File: src/rtl/repadd_multiplier_if.sv
// repadd_multiplier_if: start/operand/result bus of the repeated-addition multiplier
interface repadd_multiplier_if;
  logic start;
  logic [15:0] din;
  logic [15:0] product;
  logic done;
  logic eqz;
  modport master (output start, din, input product, done, eqz);
  modport slave (input start, din, output product, done, eqz);
endinterface

File: src/rtl/repadd_multiplier.sv
// repadd_multiplier: 16-bit unsigned multiply by adding A into P, B times
module repadd_multiplier (
  input logic clk,
  input logic rst_n,
  repadd_multiplier_if.slave bus
);
  typedef enum logic [2:0] {IDLE, LOAD_A, LOAD_B, ADD, DONE} state_t;
  state_t state;
  logic [15:0] a, b, p;
  logic done, ld_a, ld_b, clr_p, ld_p, dec_b;
  always_comb begin
    ld_a = state == LOAD_A;
    ld_b = state == LOAD_B;
    clr_p = state == LOAD_B;
    ld_p = state == ADD;
    dec_b = state == ADD;
  end
  always_ff @(posedge clk or negedge rst_n)
    if (!rst_n) begin
      a <= '0;
      b <= '0;
      p <= '0;
    end else begin
      if (ld_a) a <= bus.din;
      b <= ld_b ? bus.din : dec_b ? b - 16'd1 : b;
      p <= clr_p ? '0 : ld_p ? p + a : p;
    end
  // done is registered alongside the state so it is high exactly while in DONE
  always_ff @(posedge clk or negedge rst_n)
    if (!rst_n) begin
      state <= IDLE;
      done <= 1'b0;
    end else
      case (state)
        IDLE: if (bus.start) state <= LOAD_A;
        LOAD_A: state <= LOAD_B;
        LOAD_B: begin
          state <= bus.din == '0 ? DONE : ADD;
          done <= bus.din == '0;
        end
        ADD: begin
          state <= b == 16'd1 ? DONE : ADD;
          done <= b == 16'd1;
        end
        DONE: begin
          state <= bus.start ? DONE : IDLE;
          done <= bus.start;
        end
        default: begin
          state <= IDLE;
          done <= 1'b0;
        end
      endcase
  assign bus.product = p;
  assign bus.done = done;
  assign bus.eqz = b == '0;
endmodule

File: src/flat_wrapper.sv
// flat-port wrapper written by rule: the top's interface ports become plain ports
module repadd_multiplier_flat 
  (clk, rst_n, bus_start, bus_din, bus_product, bus_done, bus_eqz);
  repadd_multiplier_if bus_i ();
  input logic clk;
  input logic rst_n;
  input wire logic [$bits(bus_i.start)-1:0] bus_start;
  input wire logic [$bits(bus_i.din)-1:0] bus_din;
  output wire logic [$bits(bus_i.product)-1:0] bus_product;
  output wire logic [$bits(bus_i.done)-1:0] bus_done;
  output wire logic [$bits(bus_i.eqz)-1:0] bus_eqz;
  assign bus_i.start = bus_start;
  assign bus_i.din = bus_din;
  assign bus_product = bus_i.product;
  assign bus_done = bus_i.done;
  assign bus_eqz = bus_i.eqz;
  repadd_multiplier u_core (.clk(clk), .rst_n(rst_n), .bus(bus_i));
endmodule
File: config.mk
export PLATFORM = ihp-sg13g2
export DESIGN_NAME = repadd_multiplier_flat
export DESIGN_NICKNAME = d
export VERILOG_FILES = /design/src/rtl/repadd_multiplier_if.sv /design/src/rtl/repadd_multiplier.sv /design/src/flat_wrapper.sv
export SDC_FILE = /design/constraint.sdc
export NUM_CORES = 1
export LEC_CHECK = 0
export BUFFER_PORTS_ARGS = -buffer_cell sg13g2_buf_2
export CELL_PAD_IN_SITES_DETAIL_PLACEMENT = 1
export CELL_PAD_IN_SITES_GLOBAL_PLACEMENT = 1
export CORE_MARGIN = 20
export CORE_UTILIZATION = 24
export CTS_BUF_LIST = sg13g2_buf_2 sg13g2_buf_4 sg13g2_buf_8
export DETAILED_ROUTE_END_ITERATION = 6
export GPL_TIMING_DRIVEN = 0
export PLACE_DENSITY_LB_ADDON = 0.08
export RECOVER_POWER = 50
export SLEW_MARGIN = 20
export SYNTH_ARGS = -nofsm -noshare
export SYNTH_HDL_FRONTEND = slang
export SYNTH_SLANG_ARGS = --single-unit
File: constraint.sdc
create_clock -name clk -period 1.4 [get_ports clk]
set_input_delay 0.28 -clock clk [delete_from_list [all_inputs] [get_ports clk]]
set_output_delay 0.28 -clock clk [all_outputs]
set_load 0.03 [all_outputs]
File: ihp-sg13g2_excerpts/config.mk
# From ihp-sg13g2/config.mk (excerpt)
# The design's config.mk overrides what is set with ?=.
export DONT_USE_CELLS += \
sg13g2_lgcp_1 \
sg13g2_sighold \
sg13g2_slgcp_1 \
sg13g2_dfrbp_2
export IO_PLACER_V ?= Metal2
export IO_PLACER_H ?= Metal3
export CORE_MARGIN ?= 17.5
export PLACE_DENSITY ?= 0.65
export MIN_ROUTING_LAYER    ?= Metal2
export MAX_ROUTING_LAYER    ?= Metal5
File: ihp-sg13g2_excerpts/tech.lef
# From ihp-sg13g2/lef/sg13g2_tech.lef (excerpt)
LAYER Metal1
  TYPE ROUTING ;
  DIRECTION HORIZONTAL ;
  PITCH 0.42 ;
  WIDTH 0.16 ;
END Metal1
LAYER Metal2
  TYPE ROUTING ;
  DIRECTION VERTICAL ;
  PITCH 0.48 ;
  WIDTH 0.20 ;
END Metal2
LAYER Metal3
  TYPE ROUTING ;
  DIRECTION HORIZONTAL ;
  PITCH 0.42 ;
  WIDTH 0.20 ;
END Metal3
LAYER Metal4
  TYPE ROUTING ;
  DIRECTION VERTICAL ;
  PITCH 0.48 ;
  WIDTH 0.20 ;
END Metal4
LAYER Metal5
  TYPE ROUTING ;
  DIRECTION HORIZONTAL ;
  PITCH 0.42 ;
  WIDTH 0.20 ;
END Metal5
# From ihp-sg13g2/lef/sg13g2_stdcell.lef (excerpt)
SITE CoreSite
  CLASS CORE ;
  SIZE 0.48 BY 3.78 ;
END CoreSite
File: ihp-sg13g2_excerpts/setRC.tcl
# From ihp-sg13g2/setRC.tcl (excerpt)
# Resistance in kohm and capacitance in pF, per um of wire. Final timing uses extracted values instead.
set_layer_rc -layer Metal2 -resistance 2.53519E-03 -capacitance 1.69121E-04
set_layer_rc -layer Metal3 -resistance 1.54329E-03 -capacitance 1.82832E-04
set_layer_rc -layer Metal4 -resistance 6.31424E-04 -capacitance 1.66454E-04
set_layer_rc -layer Metal5 -resistance 6.84051E-04 -capacitance 8.57431E-05
set_wire_rc -signal -resistance 2.07259E-03 -capacitance 1.73072E-04
set_wire_rc -clock -resistance 2.48603E-03 -capacitance 1.44812E-04
File: ihp-sg13g2_excerpts/cells.lib
/* Excerpt of the cell library that the flow read, with its values unchanged. Cells: for some kinds
   of gate, the type with the most total area after synthesis of run 1. It also covers part of the
   worst setup path after synthesis of run 1. Some of that path's arcs have their delay table, with
   only the index points near the path's slews and loads. Further tables are examples, with their
   first few index points only. Other cells, attributes and tables are omitted. */
/* ihp-sg13g2/lib/sg13g2_stdcell_typ_1p20V_25C.lib */
library (sg13g2_stdcell_typ_1p20V_25C) {
  delay_model : table_lookup;
  capacitive_load_unit (1,pf);
  leakage_power_unit : "1pW";
  time_unit : "1ns";
  voltage_unit : "1V";
  input_threshold_pct_fall : 50;
  input_threshold_pct_rise : 50;
  nom_temperature : 25;
  nom_voltage : 1.2;
  output_threshold_pct_fall : 50;
  output_threshold_pct_rise : 50;
  slew_lower_threshold_pct_fall : 20;
  slew_lower_threshold_pct_rise : 20;
  slew_upper_threshold_pct_fall : 80;
  slew_upper_threshold_pct_rise : 80;
  operating_conditions (sg13g2_stdcell_typ_1p20V_25C) {
    process : 1;
    temperature : 25;
    voltage : 1.2;
  }
  lu_table_template (TIMING_DELAY_7x7ds1) {
    variable_1 : input_net_transition;
    variable_2 : total_output_net_capacitance;
  }
  power_lut_template (passive_POWER_7x1ds1) {
    variable_1 : input_transition_time;
  }
  cell (sg13g2_a21o_1) {
    area : 12.7008;
    cell_leakage_power : 158.296;
    pin (X) {
      direction : "output";
      function : "((A1*A2)+B1)";
    }
    pin (A1) {
      direction : "input";
      capacitance : 0.00271758;
    }
    pin (A2) {
      direction : "input";
      capacitance : 0.00280734;
    }
    pin (B1) {
      direction : "input";
      capacitance : 0.00263163;
    }
  }
  cell (sg13g2_and2_1) {
    area : 9.072;
    pin (X) {
      direction : "output";
      function : "(A*B)";
      timing () {
        related_pin : "B";
        timing_sense : positive_unate;
        timing_type : combinational;
        cell_rise (TIMING_DELAY_7x7ds1) {
          index_1 ("0.0966, 0.174, 0.3294");
          index_2 ("0.001, 0.0234");
          values ( \
            "0.101782, 0.171414", \
            "0.12286, 0.19369", \
            "0.153264, 0.226618" \
          );
        }
      }
    }
    pin (A) {
      direction : "input";
      capacitance : 0.00254256;
    }
    pin (B) {
      direction : "input";
      capacitance : 0.00253612;
    }
  }
  cell (sg13g2_buf_2) {
    area : 9.072;
    pin (X) {
      direction : "output";
      function : "A";
      timing () {
        related_pin : "A";
        timing_sense : positive_unate;
        timing_type : combinational;
        cell_rise (TIMING_DELAY_7x7ds1) {
          index_1 ("0.0186, 0.0966");
          index_2 ("0.001, 0.0468, 0.078");
          values ( \
            "0.0560683, 0.126202, 0.169967", \
            "0.0935084, 0.164723, 0.20844" \
          );
        }
      }
    }
    pin (A) {
      direction : "input";
      capacitance : 0.00261926;
    }
  }
  cell (sg13g2_dfrbpq_1) {
    area : 48.9888;
    cell_leakage_power : 510.516;
    pin (Q) {
      direction : "output";
      function : "IQ";
      timing () {
        related_pin : "CLK";
        timing_sense : non_unate;
        timing_type : rising_edge;
        cell_fall (TIMING_DELAY_7x7ds1) {
          index_1 ("0.0186, 0.0966, 0.174");
          index_2 ("0.001, 0.0234, 0.039");
          values ( \
            "0.154285, 0.209118, 0.243731", \
            "0.191894, 0.246853, 0.281603", \
            "0.217177, 0.272107, 0.306819" \
          );
        }
      }
    }
    pin (CLK) {
      direction : "input";
      capacitance : 0.00276968;
      internal_power () {
        rise_power (passive_POWER_7x1ds1) {
          index_1 ("0.0186, 0.0966, 0.174");
          values ( \
            "0.0110468, 0.0106605, 0.0106869" \
          );
        }
      }
    }
    pin (D) {
      direction : "input";
      capacitance : 0.00141962;
    }
    pin (RESET_B) {
      direction : "input";
      capacitance : 0.00508666;
    }
    ff (IQ,IQN) {
      clear : "RESET_B'";
      clocked_on : "CLK";
      next_state : "D";
    }
  }
  cell (sg13g2_mux2_1) {
    area : 18.144;
    cell_leakage_power : 246.339;
    pin (X) {
      direction : "output";
      function : "(!S*A0)+(S*A1)";
    }
    pin (A0) {
      direction : "input";
      capacitance : 0.00278055;
    }
    pin (A1) {
      direction : "input";
      capacitance : 0.00288461;
    }
    pin (S) {
      direction : "input";
      capacitance : 0.00505031;
    }
  }
  cell (sg13g2_nand2_1) {
    area : 7.2576;
    pin (Y) {
      direction : "output";
      function : "!(A*B)";
      timing () {
        related_pin : "A";
        timing_sense : negative_unate;
        timing_type : combinational;
        cell_fall (TIMING_DELAY_7x7ds1) {
          index_1 ("0.0186, 0.0966");
          index_2 ("0.001, 0.0234");
          values ( \
            "0.0301493, 0.124142", \
            "0.0529312, 0.165599" \
          );
        }
      }
      timing () {
        related_pin : "B";
        timing_sense : negative_unate;
        timing_type : combinational;
        cell_fall (TIMING_DELAY_7x7ds1) {
          index_1 ("0.0966, 0.174");
          index_2 ("0.001, 0.0234");
          values ( \
            "0.0596944, 0.16506", \
            "0.0739712, 0.196359" \
          );
        }
      }
    }
    pin (A) {
      direction : "input";
      capacitance : 0.00288593;
    }
    pin (B) {
      direction : "input";
      capacitance : 0.00297812;
    }
  }
  cell (sg13g2_nor3_1) {
    area : 9.072;
    pin (Y) {
      direction : "output";
      function : "!(A+B+C)";
      timing () {
        related_pin : "C";
        timing_sense : negative_unate;
        timing_type : combinational;
        cell_rise (TIMING_DELAY_7x7ds1) {
          index_1 ("0.0186, 0.0966, 0.174");
          index_2 ("0.001, 0.0234, 0.039");
          values ( \
            "0.05497, 0.255903, 0.392517", \
            "0.079928, 0.28532, 0.42247", \
            "0.0963977, 0.315647, 0.452484" \
          );
        }
      }
    }
    pin (A) {
      direction : "input";
      capacitance : 0.00301098;
    }
    pin (B) {
      direction : "input";
      capacitance : 0.00302226;
    }
    pin (C) {
      direction : "input";
      capacitance : 0.00289876;
    }
  }
  cell (sg13g2_nor4_1) {
    area : 10.8864;
    pin (Y) {
      direction : "output";
      function : "!(A+B+C+D)";
      timing () {
        related_pin : "A";
        timing_sense : negative_unate;
        timing_type : combinational;
        cell_rise (TIMING_DELAY_7x7ds1) {
          index_1 ("0.0186, 0.0966");
          index_2 ("0.001, 0.0234, 0.039");
          values ( \
            "0.11587, 0.382602, 0.56597", \
            "0.141161, 0.408673, 0.592505" \
          );
        }
      }
    }
    pin (A) {
      direction : "input";
      capacitance : 0.00298675;
    }
    pin (B) {
      direction : "input";
      capacitance : 0.003003;
    }
    pin (C) {
      direction : "input";
      capacitance : 0.00297233;
    }
    pin (D) {
      direction : "input";
      capacitance : 0.00283259;
    }
  }
  cell (sg13g2_o21ai_1) {
    area : 9.072;
    cell_leakage_power : 126.64;
    pin (Y) {
      direction : "output";
      function : "!((A1+A2)*B1)";
    }
    pin (A1) {
      direction : "input";
      capacitance : 0.00337155;
    }
    pin (A2) {
      direction : "input";
      capacitance : 0.0033406;
    }
    pin (B1) {
      direction : "input";
      capacitance : 0.00320963;
    }
  }
}
=== After elaboration in Yosys (flattened, before gate mapping) ===
Cells that the tools add are included.

* $add $sub $neg: 2
* Equality and inequality tests: 6
* Muxes and demuxes: 10
* Reductions and logical operators: 5

{| class="wikitable"
|+ Operators with widths
! cell !! count
|-
| $mux 16 || 4
|-
| $logic_not 16->1 || 2
|-
| $add 16x16->16 || 1
|-
| $eq 16x1->1 const B || 1
|-
| $sub 16x1->16 const B || 1
|-
| $pmux 3 s5 || 1
|-
| $mux 3 || 4
|-
| $eq 3x2->1 const B || 2
|-
| $pmux 1 s4 || 1
|-
| $eq 3x1->1 const B || 1
|-
| $eq 3x3->1 const B || 1
|-
| $logic_not 3->1 || 1
|-
| $ne 2x2->1 const B || 1
|-
| $reduce_bool 2->1 || 1
|-
| $reduce_or 2->1 || 1
|}

* Input bits: 19
* Output and inout bits: 18
* Bits in registers: 52
* Word-level logic and storage cells: 28

=== Depth between registers and ports, before layout ===
Gate-level depths: netlist of run 1.

* Word-level depth: 3
* Gate-level depth with buffers: 10
* Gate-level depth less buffers: 9

=== Worst setup path after synthesis of run 1 ===
No wires, ideal clock.

* Kind: register -> output
* Start point: register u_core.b[7]
* End point: output bus_eqz
* Arrival: 1.211 ns
* Setup slack: -0.091 ns
* Cell stages (with the launch flop): 8
* Path buffers: 1
* Required time: 1.120 ns
* Cells stage by stage: dfrbpq_1 > nor4_1 > nand2_1 > nor3_1 > and2_1 > buf_2 > nand2_1 > nor3_1

* Cells in the longest elaborated chain, start to end: 1

{| class="wikitable"
|+ RTL lines
! what !! RTL line !! source
|-
| start: declaration || repadd_multiplier.sv:9 || <nowiki>logic [15:0] a, b, p;</nowiki>
|-
| start signal: assignment || repadd_multiplier.sv:25 || <nowiki>b <= ld_b ? bus.din : dec_b ? b - 16'd1 : b;</nowiki>
|-
| $logic_not 16->1 || repadd_multiplier.sv:56 || <nowiki>assign bus.eqz = b == '0;</nowiki>
|-
| end: declaration || flat_wrapper.sv:11 || <nowiki>output wire logic [$bits(bus_i.eqz)-1:0] bus_eqz;</nowiki>
|}

No other way between the ends.

=== Final worst setup path of run 1 ===
* Start point: register u_core.b[6]
* End point: register u_core.b[11]

* Cells in the longest elaborated chain, start to end: 3

{| class="wikitable"
|+ RTL lines
! what !! RTL line
|-
| $sub 16x1->16 || repadd_multiplier.sv:25
|-
| $mux 16 (2 in a row) || repadd_multiplier.sv:25
|}

No other way between the ends. The select of a mux whose other input is x is not followed.
A chain may end at the register's enable or synchronous reset.

=== The excerpt's cells in the synthesized netlist of run 1 ===
{| class="wikitable"
|+ Instances and area
! cell type !! count !! area of all instances (um^2)
|-
| dfrbpq_1 || 52 || 2,547.4
|-
| o21ai_1 || 48 || 435.5
|-
| a21o_1 || 27 || 342.9
|-
| mux2_1 || 17 || 308.4
|-
| nand2_1 || 34 || 246.8
|-
| nor3_1 || 19 || 172.4
|-
| nor4_1 || 9 || 98.0
|-
| and2_1 || 8 || 72.6
|-
| buf_2 || 1 || 9.1
|-
| types not in the excerpt (22) || 155 || 1,500.1
|-
| all cells || 370 || 5,733.1
|}

=== Cell delays on the worst setup path before layout of run 1 ===
No wires, ideal clock.

* Kind: register -> output
* Launch clock arrival: 0.0000 ns

{| class="wikitable"
|+ Arc by arc
! cell type !! timing arc !! transitions !! input transition (ns) !! fanout !! output load (pF) !! arc delay (ns)
|-
| dfrbpq_1 || CLK->Q || rise->fall || 0.0000 || 4 || 0.0109 || 0.1694
|-
| nor4_1 || A->Y || fall->rise || 0.0428 || 2 || 0.0062 || 0.1856
|-
| nand2_1 || B->Y || rise->fall || 0.1666 || 4 || 0.0112 || 0.1276
|-
| nor3_1 || C->Y || fall->rise || 0.0902 || 2 || 0.0058 || 0.1215
|-
| and2_1 || B->X || rise->rise || 0.1200 || 1 || 0.0027 || 0.1133
|-
| buf_2 || A->X || rise->rise || 0.0279 || 6 || 0.0189 || 0.0880
|-
| nand2_1 || A->Y || rise->fall || 0.0501 || 3 || 0.0087 || 0.0741
|-
| nor3_1 || C->Y || fall->rise || 0.0654 || 1 || 0.0300 || 0.3315
|}

* Arrival: 1.2112 ns
* Required time: 1.1200 ns
* Setup slack: -0.0912 ns

==> results.ini, run 1 <==
[global_route]
grt_max_degree = 9
gr-total-overflow = 0
antenna_found_initial = 0
grt_pass1_vias = 3296
grt_usage_pct = 5.715
grt_pass1_wl_um = 24080

[place]
portBuffers = 36
hpwl_um = 12080
pre_cts_slack_ns = -0.3273
place.gp.congestion = 0.4940

[setup_path]
crit_path_max_fanout = 3
crit_arrival_ns = 1.71
cp-start-kind = flop
crit_path_top_delay_cell = dfrbpq_2
crit_family = buffers and inverters
crit_top_cell = buf_1
cp.required_ns = 1.45
setup.worst_path.class = flop to flop
crit_buf_inv = 10
cp_cell_sequence = nor4_2 > nand2_2 > nor3_2 > buf_1 > buf_1 > buf_1 > buf_1 > buf_1 > buf_1 > buf_1 > buf_1 > buf_1 > buf_1 > a22oi_1 > o21ai_1
endpoint_kind = flop
cpPeakStageDelay_ns = 0.19

[clock_tree]
cts_buffer_depth = 2
clockRootBuffer = buf_8
path_clk_slew_ns = 0.04
cts_tree = built
cts.sinks = 52
cts_max_level = 3
clock_latency_ns = 0.19
cts_buffers = 9

[floorplan]
core_um2 = 23300
fp.dieW_um = 194.6
rows = 40
start_util_pct = 24.61
die_h_um = 194.6
io_pins = 37
design.die.area_um2 = 37850
tap_cells = 0

[final_layout]
fin_util_pct = 30.58
mostFrequentLayoutCells = buf_1, o21ai_1, buf_2, dfrbpq_1, nand2_1
area_growth_pct = 24.27
antenna_cells = 0
layout_commonest_cell = buf_1
drive_above_1_share_pct = 19.13
layout.nets = 521

[sta]
slew_viol_final = 0
holdWs_ns = 0.3117
fin_tns_setup_ns = -1.926
hold_viol = 0
tightest_slew_ns = 0.2924
finalWorstSetupSlack_ns = -0.2564
drv_fanout = 0
slew_headroom_pct = 88.34
setup_viol = 14
final.setup_skew_ns = 0.006173
fmaxAchievable_mhz = 603.7
fin_crit_ns = 1.656
grt_setup_unrepaired = yes
finalCritPeriodShare_pct = 118.3

[detailed_routing]
route.vias.total = 3215
dr.pass1.iters = 4
ant_nets = 0
route.detailed.drc = 0
totalWireLength_um = 16550
via_per_inst = 6.341
drt_first_iter_violations = 128
wl_per_cell_um = 32.65

[yosys]
synth_comb_area_leader = simple AND/OR/NAND/NOR gates
synth_xor_xnor_area_share_pct = 3.038
yosysUniqueCellTypes = 31
synth_seq_cells = 52
postSynthAreaPerCell_um2 = 15.50
synthSimpleGateAreaFrac_pct = 22.63
synth_compound_area_share_pct = 20.15
synthMuxAreaShare_pct = 5.728
synthCells = 370
synth_warnings = 1
synth_nets = 389
yosysSeqAreaShare_pct = 44.43
synth_flop_cell = dfrbpq_1
netlist_area_um2 = 5734

[min_path]
hp-class = input pin to flop

[outcome]
outcome = finished with violations
violations = setup timing

[flow_run]
maxCapViolCount = 0

[power_and_ir_drop]
p_per_area_nw_per_um2 = 760.3
leakage_nw = 999.9
vdd_drop_max_mv = 8.114

==> where the power goes <==
group	switching, mW	internal, mW
logic	0.904	0.765
registers	0.304	2.50
clock network	0.418	0.523
==> synth_stat cells (3+ instances only) <==
library cell / n / area (µm²)
nand3b_1: 5 / 63.50
nor2_1: 22 / 159.7
nor4_1: 9 / 97.98
xor2_1: 6 / 87.09
inv_1: 14 / 76.20
xnor2_1: 6 / 87.09
nand3_1: 13 / 117.9
dfrbpq_1: 52 / 2547
a21oi_1: 22 / 199.6
mux2_1: 17 / 308.4
buf_4: 3 / 43.55
nand2b_1: 4 / 36.29
and2_1: 8 / 72.58
buf_1: 14 / 101.6
a22oi_1: 11 / 119.3
nor2b_1: 3 / 27.22
and3_1: 3 / 38.10
or2_1: 6 / 54.43
nor3_1: 19 / 172.4
or3_1: 5 / 63.50
o21ai_1: 48 / 435.5
nand2_1: 34 / 246.8
a221oi_1: 3 / 43.55
nand4_1: 10 / 108.9
a21o_1: 27 / 342.9
==> final cells by class <==
| class | instances | area [µm²] |
|---|---|---|
| fillers | 1739 | 16170 |
| repair buffers | 122 | 985.2 |
| inverters | 14 | 76.20 |
| plain buffers | 17 | 161.5 |
| multi-input cells | 286 | 3059 |
| flip-flops and latches | 52 | 2582 |
| clock inverters | 4 | 21.77 |
| clock buffers | 12 | 239.5 |
==> metal layers <==
metal | global-route usage [%] | wire length, µm | up-vias | part of all wire, %
Metal5 | 0 | 0 | - | 0
Metal4 | 0 | 355 | 0 | 2.1
Metal3 | 9.518 | 7508 | 59 | 45
Metal2 | 13.81 | 8690 | 1509 | 52
Metal1 | - | - | 1647 | -
==> worst register-to-register path: stages (launching register included) <==
cell	delay, ns
dfrbpq_2	0.19
nor4_2	0.19
nand2_2	0.11
nor3_2	0.12
buf_1	0.09
buf_1	0.06
buf_1	0.06
buf_1	0.07
buf_1	0.08
buf_1	0.09
buf_1	0.08
buf_1	0.07
buf_1	0.07
buf_1	0.07
a22oi_1	0.07
o21ai_1	0.11
==> through the flow <==
step	area [µm²]	total power [mW]	instances
2_1_floorplan	5750	3.839	370
3_3_place_gp	6076	4.298	406
3_5_place_dp	6243	4.338	429
4_1_cts	6751	5.396	469
5_1_grt	7125	5.744	507
6_report	7125	5.417	507
==> cell families (layout without fill, tap and decap cells) <==
group,count (synthesis),in the layout
buffers and inverters,32,169
xor gates and xnor gates,12,12
and+or+nand+nor,144,144
AOI/OAI and AO/OA,112,112
muxes,18,18
DFF,52,52
==> flip-flops by register name (all words and copies together) (netlist names) <==
| register | cells |
|---|---|
| u_core.bus.product | 16 |
| u_core.state | 3 |
| u_core.b | 16 |
| u_core.a | 16 |
| u_core.bus.done | 1 |
==> worst paths after layout <==
check	slack (ns)	end	from	cells after the start
min in group asynchronous	0.45	u_core.bus.product[3]	rst_n	2
worst min-delay path	0.31	u_core.a[2]	bus_din[2]	2
max in group asynchronous	0.34	u_core.a[1]	rst_n	4
worst min register to register	0.31	u_core.b[5]	u_core.b[5]	2
worst max-delay path	-0.26	u_core.b[11]	u_core.b[6]	15
worst max register to register	-0.26	u_core.b[11]	u_core.b[6]	15
==> repair_timing <==
item | 4_1_cts | 5_1_grt
pin swaps | 13 | 27
resized for setup | 18 | 27
setup buffers | 25 | 42
gates cloned | 0 | 0
hold buffers | 0 | 0
setup endpoints to repair | 23 | 22
No activity file was read; power rests on OpenSTA's default activity.
==> run 2, diff against run 1 <==
Settings changed: CORE_UTILIZATION 24 to 43.
==> run 2 against run 1 <==
The flow still finishes with violations (setup timing). Final area fell by 2.1%. Sequential power fell by 1%. Setup slack improved by 0.097 ns. Flip-flop and latch count did not move. Power fell by 4.6%. Clock skew rose by 0.0029 ns. Die area fell by 36%. Combinational power rose by 5%. Critical path type is now flop to primary output.
==> results.ini, run 2 (synthesis results as in run 1) <==
[power_and_ir_drop]
leakage_nw = 338.0
vdd_drop_max_mv = 9.737
p_per_area_nw_per_um2 = 741.4

[place]
place.gp.congestion = 0.4851
pre_cts_slack_ns = -0.3116
hpwl_um = 10430
portBuffers = 36

[detailed_routing]
route.vias.total = 3247
wl_per_cell_um = 29.60
dr.pass1.iters = 4
via_per_inst = 6.520
totalWireLength_um = 14740
route.detailed.drc = 0
ant_nets = 0
drt_first_iter_violations = 203

[setup_path]
endpoint_kind = primary output
cp-start-kind = flop
cpPeakStageDelay_ns = 0.20
crit_path_top_delay_cell = dfrbpq_2
cp_cell_sequence = nor4_2 > buf_1 > nand2_2 > nor3_2 > and2_2 > nand2_2 > nor3_2 > buf_8
crit_arrival_ns = 1.28
setup.worst_path.class = flop to primary output
cp.required_ns = 1.12
crit_path_max_fanout = 2

[global_route]
grt_max_degree = 9
grt_pass1_wl_um = 23010
antenna_found_initial = 0
gr-total-overflow = 0
grt_usage_pct = 8.475
grt_pass1_vias = 3398

[sta]
drv_fanout = 0
fmaxAchievable_mhz = 641.5
slew_viol_final = 0
finalWorstSetupSlack_ns = -0.1589
slew_headroom_pct = 87.98
tightest_slew_ns = 0.3015
fin_crit_ns = 1.559
hold_viol = 0
grt_setup_unrepaired = yes
setup_viol = 11
final.setup_skew_ns = 0.009067
finalCritPeriodShare_pct = 111.4
holdWs_ns = 0.2457

[outcome]
violations = setup timing
outcome = finished with violations

[clock_tree]
cts_buffers = 9
clockRootBuffer = buf_4
cts_tree = built
path_clk_slew_ns = 0.06
cts_buffer_depth = 2
cts.sinks = 52
clock_latency_ns = 0.25
cts_max_level = 3

[floorplan]
die_h_um = 155.5
tap_cells = 0
rows = 29
design.die.area_um2 = 24170
io_pins = 37
fp.dieW_um = 155.5
start_util_pct = 45.40
core_um2 = 12630

[final_layout]
n_fill_cell = 887
drive_above_1_share_pct = 20.08
fin_util_pct = 55.22
layout_commonest_cell = buf_1
layout.nets = 513
area_growth_pct = 21.61
mostFrequentLayoutCells = buf_1, o21ai_1, buf_2, dfrbpq_1, nand2_1
antenna_cells = 0

[flow_run]
maxCapViolCount = 0

[min_path]
hp-class = input pin to flop

[run 2: cell types whose count changed in the layout (fill, tap and decap cells not counted), sizes merged]
cell	delta
buf	-9
[run 2: repair_timing]
| action | in CTS | in global routing |
|---|---|---|
| resized for setup | 28 | 16 |
| hold buffers | 0 | 0 |
| setup buffers | 49 | 17 |
| endpoints found under the setup margin | 22 | 26 |
| pin swaps | 20 | 23 |
[run 2: critical path, delay by kind of cell, from the launching register on]
kind          cells  cell delay, ns
flops             1            0.20
buf+inv           2            0.23
simple gates      6            0.61
[run 2: per-layer routing]
layer   wire length [µm]  share of wire [%]  vias up  global-route usage [%]
Metal1                 -                  -     1622                       -
Metal5                17               0.12        -                       0
Metal3              6549                 44       72                   13.26
Metal4               477                3.2        4                  0.5933
Metal2              7694                 52     1549                   21.05
[run 2: metrics by stage]
stage | power [mW] | area, µm² | setup TNS (ns) | instances
floorplan | 3.839 | 5750 | 0 | 370
global placement | 4.243 | 6076 | -1.379 | 406
detailed placement | 4.298 | 6243 | -2.897 | 429
CTS | 5.112 | 6853 | -0.9104 | 489
global route | 5.485 | 6973 | -3.055 | 498
finish | 5.170 | 6973 | -1.043 | 498
[run 2: power breakdown]
group / switching [mW] / internal [mW] / total [mW]
clock network: 0.367 / 0.274 / 0.641
logic: 0.942 / 0.818 / 1.76
registers: 0.278 / 2.49 / 2.77
total: 1.59 / 3.58 / 5.17
[run 2: worst paths after layout]
kind	start	slack, ns	depth (start not counted)	end
setup / recovery	u_core.b[6]	-0.16	8	bus_eqz
hold reg to reg	u_core.bus.product[0]	0.30	1	u_core.bus.product[0]
min in group asynchronous	rst_n	0.53	3	u_core.bus.product[12]
max in group asynchronous	rst_n	0.51	4	u_core.bus.product[0]
setup reg to reg	u_core.b[6]	-0.15	16	u_core.b[10]
hold / removal	bus_din[3]	0.25	2	u_core.a[3]
[run 2: area by class of cell]
cell class / instances / area (µm²) / area share, %
clock inverter: 4 / 21.77 / 0.3123
timing repair buffer: 115 / 943.5 / 13.53
sequential: 52 / 2582 / 37.03
buffer: 16 / 137.9 / 1.978
inverter: 14 / 76.20 / 1.093
multi-input combinational: 286 / 3063 / 43.92
clock buffer: 11 / 148.8 / 2.134
==> run 3, diff against run 2 <==
Settings changed: CORE_UTILIZATION 43 to 48.
Clock period 1.4 ns to 1.7 ns, I/O delays scaled along.
==> run 3 against run 2 <==
The flow now finishes without violations. Combinational power fell by 27%. Clock-buffer cell count fell by 2. Highest routed layer is now Metal4. Power fell by 22%. Clock power fell by 24%. Sequential share of layout area rose by 2.2 points. Critical path depth did not move. Core utilization rose by 1.5 points. Via count fell by 7.8%. Setup slack improved by 0.19 ns. First-iteration DRC count fell by 21%.
==> results.ini, run 3 (synthesis results as in run 1) <==
[outcome]
outcome = finished clean

[floorplan]
rows = 28
die_h_um = 149.3
core_um2 = 11530
design.die.area_um2 = 22290
fp.dieW_um = 149.3
start_util_pct = 49.72
tap_cells = 0
io_pins = 37

[setup_path]
cp-start-kind = flop
crit_path_max_fanout = 2
endpoint_kind = primary output
cp.required_ns = 1.36
crit_arrival_ns = 1.33
setup.worst_path.class = flop to primary output

[detailed_routing]
totalWireLength_um = 13750
via_per_inst = 6.611
drt_first_iter_violations = 161
route.detailed.drc = 0
ant_nets = 0
route.vias.total = 2995
dr.pass1.iters = 4
wl_per_cell_um = 30.35

[sta]
slew_headroom_pct = 88.47
setup_viol = 0
drv_fanout = 0
fin_crit_ns = 1.671
tightest_slew_ns = 0.2891
slew_viol_final = 0
holdWs_ns = 0.3074
hold_viol = 0
finalWorstSetupSlack_ns = 0.02879
fmaxAchievable_mhz = 598.4
final.setup_skew_ns = 0.007279
grt_setup_unrepaired = yes
finalCritPeriodShare_pct = 98.31

[final_layout]
antenna_cells = 0
drive_above_1_share_pct = 13.69
layout_commonest_cell = buf_1
finalNonFillerCells = 453
layout.nets = 470
mostFrequentLayoutCells = buf_1, o21ai_1, dfrbpq_1, nand2_1, buf_2
area_growth_pct = 14.05
fin_util_pct = 56.70
n_fill_cell = 818

[clock_tree]
clock_latency_ns = 0.24
hold_buffers = 0
cts_buffers = 9
path_clk_slew_ns = 0.05
cts_max_level = 3
cts_tree = built
cts_buffer_depth = 2
clockRootBuffer = buf_4
cts.sinks = 52

[power_and_ir_drop]
p_per_area_nw_per_um2 = 620.1
leakage_nw = 294.7
vdd_drop_max_mv = 10.79

[place]
place.gp.congestion = 0.4809
portBuffers = 36
hpwl_um = 10700
pre_cts_slack_ns = -0.01810
place_inst = 429

[min_path]
hp-class = flop to flop

[global_route]
grt_pass1_vias = 3174
grt_pass1_wl_um = 21430
gr-total-overflow = 0
grt_max_degree = 9
grt_usage_pct = 8.622
antenna_found_initial = 0

[flow_run]
maxCapViolCount = 0

run 3: cell count changes in the layout (fill, tap and decap cells not counted), sizes merged:
cell | before | now
buf | 142 | 97
run 3: per-layer routing:
layer | track usage (%) | wire [µm] | vias up
Metal5 | 0 | 0 | -
Metal4 | 0.2739 | 442 | 0
Metal3 | 13.22 | 5888 | 50
Metal2 | 22.12 | 7417 | 1410
Metal1 | - | - | 1535
run 3: area by class of cell:
type | instances | area [µm²] | share of cell area (%)
Buffer | 18 | 168.7 | 2.580
Clock buffer | 9 | 130.6 | 1.998
Clock inverter | 4 | 21.77 | 0.3330
Inverter | 14 | 76.20 | 1.165
Multi-Input combinational cell | 286 | 3003 | 45.92
Sequential cell | 52 | 2564 | 39.21
Timing Repair Buffer | 70 | 575.2 | 8.796
run 3: power breakdown:
part	internal [mW]	total, mW	switching [mW]
combinational	0.572	1.29	0.713
sequential	2.04	2.28	0.243
clock	0.203	0.486	0.283
run 3: final timing paths:
check,from,endpoint,slack [ns],cells after the start
max in group asynchronous,rst_n,u_core.a[5],0.77,3
worst min register to register,u_core.bus.product[0],u_core.bus.product[0],0.31,1
min in group asynchronous,rst_n,u_core.bus.product[0],0.59,2
worst min-delay path,u_core.bus.product[0],u_core.bus.product[0],0.31,1
worst max register to register,u_core.a[4],u_core.bus.product[15],0.07,11
worst max-delay path,u_core.b[6],bus_eqz,0.03,8
run 3: timing repair:
| item | CTS | global route |
|---|---|---|
| setup buffers | 4 | 7 |
| endpoints found under the setup margin | 2 | 5 |
| pin swaps | 3 | 6 |
| cloned | 0 | 0 |
| resized for setup | 6 | 12 |
run 3: per-stage QoR:
step	power [mW]	TNS [ns]	instance area, µm²
2_1_floorplan	3.150	0	5734
3_3_place_gp	3.473	0	6060
3_5_place_dp	3.547	-0.01810	6227
4_1_cts	4.041	0	6457
5_1_grt	4.284	-0.1586	6539
6_report	4.055	0	6539
run 3: critical path, stage by stage (launching register included):
cell and delay (ns):
dfrbpq_2 0.20, nor4_2 0.20, nand2_2 0.10, nor3_2 0.11, and2_1 0.13, buf_8 0.08
nand2_2 0.05, nor3_2 0.12, buf_8 0.11
